[src/rtl/sc_transition_count_scheduler.sv]
// sc_transition_count_scheduler
// Round-robin arbiter for game-event increment requests. The granted amount is
// turned into a train of active-low enable pulses for the shared up-counter.
// The result is then compared with a level threshold. On a hit the counter is
// cleared and the level register advances.

module sc_transition_count_scheduler #(
   parameter int DATAWIDTH = 8,
   parameter int REQ_N     = 2,
   parameter int AMT_W     = 4,
   parameter int THRESHOLD = 10,
   parameter int LEVEL_W   = 3
) (
   input  logic                     SC_upTRANSITIONCOUNTER1_CLOCK_50,
   input  logic                     SC_upTRANSITIONCOUNTERR1_RESET_InHigh,
   input  logic [REQ_N-1:0]         req_InBUS,
   input  logic [REQ_N*AMT_W-1:0]   amount_InBUS,
   input  logic [DATAWIDTH-1:0]     count_InBUS,
   output logic                     upcount_OutLow,
   output logic                     clear_OutHigh,
   output logic [REQ_N-1:0]         grant_OutBUS,
   output logic [REQ_N-1:0]         done_OutBUS,
   output logic                     levelup_OutHigh,
   output logic [LEVEL_W-1:0]       level_OutBUS,
   output logic                     busy_OutHigh
);

   localparam int                   PTR_W      = (REQ_N > 1) ? $clog2(REQ_N) : 1;
   localparam logic [PTR_W-1:0]     LAST_IDX   = PTR_W'(REQ_N - 1);
   localparam logic [DATAWIDTH:0]   THRESH_EXT = (DATAWIDTH + 1)'(THRESHOLD);
   localparam logic [LEVEL_W-1:0]   LEVEL_MAX  = {LEVEL_W{1'b1}};

   typedef enum logic [2:0] {
      ST_IDLE,
      ST_COUNT,
      ST_CHECK,
      ST_CLEAR,
      ST_DONE
   } state_t;

   state_t               state_q, state_d;
   logic [REQ_N-1:0]     grant_q, grant_d;
   logic [REQ_N-1:0]     done_q, done_d;
   logic [AMT_W-1:0]     rem_q, rem_d;
   logic [PTR_W-1:0]     ptr_q, ptr_d;
   logic [LEVEL_W-1:0]   level_q, level_d;
   logic                 clear_q, clear_d;
   logic                 levelup_q, levelup_d;

   logic                 win_found;
   logic [PTR_W-1:0]     win_idx;
   logic [PTR_W-1:0]     cand;
   logic [AMT_W-1:0]     win_amt;
   logic [REQ_N-1:0]     win_onehot;
   logic [PTR_W-1:0]     served_idx;
   logic                 count_sat;
   logic                 count_hit;

   assign count_sat = &count_InBUS;
   assign count_hit = ({1'b0, count_InBUS} >= THRESH_EXT);

   // Round-robin search: first requesting source after the pointer, wrapping
   always_comb begin
      win_found = 1'b0;
      win_idx   = '0;
      cand      = ptr_q;
      for (int k = 0; k < REQ_N; k++) begin
         cand = (cand == LAST_IDX) ? '0 : cand + PTR_W'(1);
         if (!win_found && req_InBUS[cand]) begin
            win_found = 1'b1;
            win_idx   = cand;
         end
      end
   end

   // Winner amount/one-hot selection and the index of the source in service
   always_comb begin
      win_amt    = '0;
      win_onehot = '0;
      served_idx = ptr_q;
      for (int i = 0; i < REQ_N; i++) begin
         if (win_idx == PTR_W'(i)) begin
            win_amt       = amount_InBUS[i*AMT_W +: AMT_W];
            win_onehot[i] = win_found;
         end
         if (grant_q[i]) begin
            served_idx = PTR_W'(i);
         end
      end
   end

   // State and output flops; a reset aborts any service in progress
   always_ff @(posedge SC_upTRANSITIONCOUNTER1_CLOCK_50 or posedge SC_upTRANSITIONCOUNTERR1_RESET_InHigh) begin
      if (SC_upTRANSITIONCOUNTERR1_RESET_InHigh) begin
         state_q   <= ST_IDLE;
         grant_q   <= '0;
         done_q    <= '0;
         rem_q     <= '0;
         ptr_q     <= LAST_IDX;
         level_q   <= '0;
         clear_q   <= 1'b0;
         levelup_q <= 1'b0;
      end else begin
         state_q   <= state_d;
         grant_q   <= grant_d;
         done_q    <= done_d;
         rem_q     <= rem_d;
         ptr_q     <= ptr_d;
         level_q   <= level_d;
         clear_q   <= clear_d;
         levelup_q <= levelup_d;
      end
   end

   // Next-state sequencing of a single service
   always_comb begin
      state_d = state_q;
      case (state_q)
         ST_IDLE: begin
            if (win_found) begin
               state_d = (win_amt != '0) ? ST_COUNT : ST_CHECK;
            end
         end
         ST_COUNT: begin
            if (rem_q == AMT_W'(1)) begin
               state_d = ST_CHECK;
            end
         end
         ST_CHECK: state_d = count_hit ? ST_CLEAR : ST_DONE;
         ST_CLEAR: state_d = ST_DONE;
         ST_DONE:  state_d = ST_IDLE;
         default:  state_d = ST_IDLE;
      endcase
   end

   // Datapath and registered outputs, computed from the upcoming state so the
   // clear line (an async reset into the counter) comes straight off a flop
   always_comb begin
      grant_d = grant_q;
      rem_d   = rem_q;
      ptr_d   = ptr_q;
      level_d = level_q;
      case (state_q)
         ST_IDLE: begin
            if (win_found) begin
               grant_d = win_onehot;
               rem_d   = win_amt;
            end
         end
         ST_COUNT: rem_d = rem_q - AMT_W'(1);
         ST_CLEAR: begin
            if (level_q != LEVEL_MAX) begin
               level_d = level_q + LEVEL_W'(1);
            end
         end
         ST_DONE: begin
            ptr_d   = served_idx;
            grant_d = '0;
         end
         default: ;
      endcase
      clear_d   = (state_d == ST_CLEAR);
      levelup_d = (state_d == ST_CLEAR);
      done_d    = (state_d == ST_DONE) ? grant_d : '0;
   end

   assign upcount_OutLow  = !((state_q == ST_COUNT) && !count_sat);
   assign clear_OutHigh   = clear_q;
   assign levelup_OutHigh = levelup_q;
   assign grant_OutBUS    = grant_q;
   assign done_OutBUS     = done_q;
   assign level_OutBUS    = level_q;
   assign busy_OutHigh    = (state_q != ST_IDLE);

endmodule
[config.mk]
export PLATFORM = ihp-sg13g2
export DESIGN_NAME = sc_transition_count_scheduler
export DESIGN_NICKNAME = d
export VERILOG_FILES = /design/src/rtl/sc_transition_count_scheduler.sv
export SDC_FILE = /design/constraint.sdc
export NUM_CORES = 1
export LEC_CHECK = 0
export BUFFER_PORTS_ARGS = -buffer_cell sg13g2_buf_4
export CAP_MARGIN = 20
export CORE_AREA = 35 35 112 115
export CTS_CLUSTER_DIAMETER = 60
export DETAILED_ROUTE_END_ITERATION = 10
export DIE_AREA = 0 0 147 150
export PLACE_DENSITY_LB_ADDON = 0.25
export RECOVER_POWER = 100
export SKIP_CTS_REPAIR_TIMING = 1
export SLEW_MARGIN = 30
export SYNTH_ARGS = -nofsm -noshare
export SYNTH_HDL_FRONTEND = slang
export SYNTH_SLANG_ARGS = --single-unit
[constraint.sdc]
create_clock -name SC_upTRANSITIONCOUNTER1_CLOCK_50 -period 1.1 [get_ports SC_upTRANSITIONCOUNTER1_CLOCK_50]
set_input_delay 0.055 -clock SC_upTRANSITIONCOUNTER1_CLOCK_50 [delete_from_list [all_inputs] [get_ports SC_upTRANSITIONCOUNTER1_CLOCK_50]]
set_output_delay 0.055 -clock SC_upTRANSITIONCOUNTER1_CLOCK_50 [all_outputs]
set_load 0.005 [all_outputs]
Word level (Yosys, flattened, before mapping)
Cells that the tools add are included.
W data, S select, Z words.
- flip-flop bits (word level): 16
- logic and storage cells: 62
- reduce and logical (&&, ||, !) cells: 14
- add/sub/neg operators: 4
- order comparisons: 3
- mux-type cells: 25
- equal/unequal tests: 9
- operators by type and width (operator ; count):
    $mux W1 ; 14
    $pmux W3 S4 ; 1
    $eq A3 B2 Y1 const B ; 3
    $mux W3 ; 3
    $ge A8 B4 Y1 const B ; 1
    $mux W4 ; 2
    $pmux W4 S2 ; 1
    $reduce_and A8 Y1 ; 1
    $eq A3 B3 Y1 const B ; 2
    $mux W2 ; 3
    $reduce_and A2 Y1 ; 3
    $eq A4 B1 Y1 const B ; 1
    $lt A1 B2 Y1 const B ; 2
    $pmux W2 S2 ; 1
    $reduce_bool A2 Y1 ; 2
    $reduce_bool A4 Y1 ; 1
    $sub A4 B1 Y4 const B ; 1
    $add A3 B1 Y3 const B ; 1
    $eq A3 B1 Y1 const B ; 1
    $logic_not A1 Y1 ; 3
    $logic_not A3 Y1 ; 1
    $ne A3 B3 Y1 const B ; 1
    $reduce_bool A3 Y1 ; 1
    $add A1 B1 Y1 const B ; 2
    2 further kinds ; 3

Longest topological paths before layout
- depth after elaboration: 15
- mapped depth: 5
- mapped depth without buffers: 4

Least setup slack after synthesis
Ideal clock, no wire load.
- path type: register to register
- from: register ptr_q
- to: register state_q[1]
- slack: 297 ps
- arrival time: 685 ps
- cell stages (with the launch flop): 6
- setup time: 118 ps
- cells stage by stage: dfrbpq_1 nand2b_2 buf_8 a21o_1 a221oi_1 nand2b_1
- longest elaborated chain between the ends: 13
- RTL lines (item ; line ; text):
    start, declared ; 45 ; logic [PTR_W-1:0] ptr_q, ptr_d;
    start signal, assigned ; 108 ; ptr_q <= ptr_d;
    $add A1 B1 Y1 ; 68 ; cand = (cand == LAST_IDX) ? '0 : cand + PTR_W'(1);
    $mux W1 * ; 68 ;
    $add A1 B1 Y1 / $mux W1 (equally long branches) ; 68, 69 ;
    $mux W1, on equally long branches ; 68, 69 ;
    $mux W1 (not written as such) ; 69 ; if (!win_found && req_InBUS[cand]) begin
    $mux W1 (not written as such) / $logic_not A1 Y1 (equally long branches) ; 69 ;
    $logic_and A1 B1 Y1 ; 69 ;
    $mux W1 ; 69 ;
    $mux W4 ; 82 ; if (win_idx == PTR_W'(i)) begin
    $reduce_bool A4 Y1 ; 121 ; state_d = (win_amt != '0) ? ST_COUNT : ST_CHECK;
    $mux W2 ; 121 ;
    $mux W3 * ; 120 ; if (win_found) begin
    $pmux W3 S4 * ; 118 ; case (state_q)
    named net state_d[1] ; 41 ; state_t state_q, state_d;
    end signal, assigned ; 104 ; state_q <= state_d;
    end, declared ; 41 ;
Mark *: on every way through the listed nets, which the timed path passes. The rest lies on a longest branch. The select of a mux whose other input is x is not followed.
A chain may end at the register's enable or synchronous reset.

Final worst setup path
- from: register state_q[2]
- to: output upcount_OutLow
- longest elaborated chain between the ends: 3
- RTL lines (item ; line ; text):
    $eq A3 B1 Y1 ; 167 ; assign upcount_OutLow = !((state_q == ST_COUNT) && !count_sat);
    $logic_and A1 B1 Y1 ; 167 ;
    $logic_not A1 Y1 ; 167 ;
    end, declared ; 19 ; output logic upcount_OutLow,
Every way passes these cells.

==> summary.md <==
| Metric | Value |
|---|---|
| Outcome | completed |
| Nets | about 170 |
| First DRT Iteration DRCs | 27 |
| Pwr/cell area | approximately 1100 mW/mm² |
| Top post-synthesis cells by area | dfrbpq_1 (46%), a21oi_1 (7.0%), o21ai_1 (4.8%) |
| Initial Util | a little under 30% |
| CP Capture Type | output pin |
| F_max | 1016 MHz |
| GP Congestion | 0.5133 |
| Antenna cells | 0 |
| Pleak | 237.3 nW |
| Die area | 0.02205 mm² |
| Max incr delay on CP | 0.23 ns |
| Fin crit period | 0.9840 ns |
| Vias in the first global route | 917 |
| Setup TNS | 0 ns |
| Via/cell ratio | between 6 and 7 |
| Reg-to-Reg Start | ptr_q$_DFFE_PP1P_ |
| Clock transition at the registers of the reported paths | roughly 0.03 ns |
| WL final | 4.018 mm |
| Final Cycle Share | 89.46% |
| Clock skew | slightly below 0.002 ns |
| Crit-path cells | nor2_1 > and2_1 > o21ai_1 > buf_4 |
| DIE WIDTH | approximately 150 µm |
| Commonest cells after routing, fill and taps aside | buf_4 (25), dfrbpq_1 (16), a21oi_1 (13), dlygate4sd2_1 (10) |
| Final setup viols | 0 |
| Slew headroom | 89.22% |
| CP Launch Point | state_q[2]$_DFF_PP0_ |
| Chip height | ~150 µm |
| Wire per inst | 28.10 µm |
| Worst Hold Class | in -> reg |
| Most common cell after layout, fill and taps aside | buf_4 |
| Finished Cell Area | 0.002150 mm² |
| CTS buffer count | 5 |
| Total power | about 2.4 mW |
| Antenna violations before repair | 0 |
| Pins over their fanout limit | 0 |
| Drt drc | 0 |
| Non-Filler Instances | ~140 |
| GRT Residual Overflow | 0 |
| Final Max Slew Viols | 0 |
| I/O Pins | 31 |
| Crit path DAT | 0.93 ns |
| Share of cells above drive strength 1 | 17.48% |
| RSZ-0062 raised after global routing | no |
| First-pass iteration count of the detailed router | 4 |
| First-pass GRT wire length | between 5 and 6 mm |
| Slew @ Worst Pin | 0.2703 ns |
| Post-Place Cell Area | between 0.002 and 0.0025 mm² |
| Netlist cell types | 28 |
| Max-cap viol count | 0 |
| TritonCTS clock tree | built |
| Crit Path Max Fanout | 7 |
| Tap Cells | 0 |
| Clk sinks | 16 |
| Max Root-Sink Buffers | 2 |
| Synth Net Count | 128 |
| Pin count of the biggest net entering global routing | 9 |
| Seq/Total Area, Yosys | 46.31% |
| Placed Cells incl. Taps | approximately 140 |
| VDD IR max | roughly 3.8 mV |
| H-tree Lvls | 2 |
| IO Port Bufs | 30 |
| Core ar. | 0.005806 mm² |
| Main flop type after synthesis | dfrbpq_1 |
| Area grow syn2layout | 27.01% |
| Post-synthesis cell count | about 110 |
| Synthesized flop and latch total | 16 |
| Root Driver | buf_4 |
| Mapped Area | ~0.0017 mm² |
| Dominant cell type by area after synthesis | dfrbpq_1 |
| # rows | 20 |
| Ys Warns | 1 |
| Vias | around 880 |
| Worst EP required | ~1.0 ns |
| Post-DRT Antenna Nets | 0 |
| Final hold viol count | 0 |
| Syn_area_per_cell | 15.67 µm² |
| Hold_sp | req_InBUS[0] |
| Final HPWL DP | 3.448 mm |
| Slowest cell on crit path | dfrbpq_1 |
| Final Util | a little under two fifths |
| Worst-Skew Late Latency | 0.18 ns |
| GR Util All Layers | 2.514% |
| Area fraction of the dominant cell type after synthesis | around 46% |
| Critical Setup Path Class | reg -> out |
| Crit start category | flip-flop |
[cell families after synthesis]
group	synth area share, %
AO/OA/AOI/OAI	19.82
AND/OR/NAND/NOR	25.94
flip-flops	46.31
buffers and inverters	7.075
XOR/XNOR	0.8575
[final timing paths]
check	endpoint	slack (ns)	cells after the start
hold reg to reg	level_OutBUS[0]$_DFFE_PP0P_	0.30	2
setup / recovery	upcount_OutLow	0.12	4
hold / removal	grant_OutBUS[0]$_DFF_PP0_	0.11	3
min in group asynchronous	ptr_q$_DFFE_PP1P_	0.34	2
setup reg to reg	rem_q[1]$_DFFE_PP0P_	0.13	5
max in group asynchronous	rem_q[3]$_DFFE_PP0P_	0.50	3
[critical path: cells and delay by family (launching register included)]
kind | cells | cell delay (ns)
buffers and inverters | 1 | 0.10
flip-flops | 1 | 0.23
AO/OA/AOI/OAI | 1 | 0.09
AND/OR/NAND/NOR | 2 | 0.34
[report_power, final]
part	switching, mW	total (mW)	internal [mW]
registers	0.136	1.28	1.15
logic	0.447	0.876	0.429
clock network	0.125	0.291	0.166
total	0.707	2.45	1.74
[registers in the layout, summed over array words and instances (netlist names)]
register         count
rem_q                4
level_OutBUS         3
state_q              3
done_OutBUS          2
grant_OutBUS         2
levelup_OutHigh      1
ptr_q                1
[cell usage after synthesis (all sizes together) (2+ instances only)]
library cell,instances
nor2,5
a22oi,4
nor2b,3
nand3b,4
nand2b,5
nor3,3
dfrbpq,16
o21ai,9
nand2,3
inv,9
nor4,3
a221oi,2
buf,5
a21o,5
and2,5
a21oi,13
nand4,3
nand3,6
[routing by layer]
metal | share of wire [%] | wire length, µm | global-route usage, % | up-vias
Metal3 | 44 | 1781 | 4.237 | 10
Metal2 | 55 | 2194 | 6.012 | 392
Metal4 | 1.0 | 42 | 0 | 0
Metal5 | 0 | 0 | 0 | -
Metal1 | - | - | - | 476
[through the flow]
| step | hold WS (ns) | setup slack (ns) |
|---|---|---|
| after floorplan | 0.1953 | 0.2969 |
| after CTS | 0.1011 | 0.09542 |
| after global placement | 0.2808 | 0.2076 |
| after global routing | 0.1188 | 0.01872 |
| after detailed placement | 0.2792 | 0.2100 |
| final | 0.1075 | 0.1160 |
[area by class of cell]
class | count | area, µm²
inverters | 9 | 48.99
clock buffers | 5 | 72.58
flip-flops and latches | 16 | 783.8
fillers | 381 | 3656
repair buffers | 35 | 471.7
multi-input cells | 78 | 772.9
Note: power is estimated with default switching activity, not from simulation.
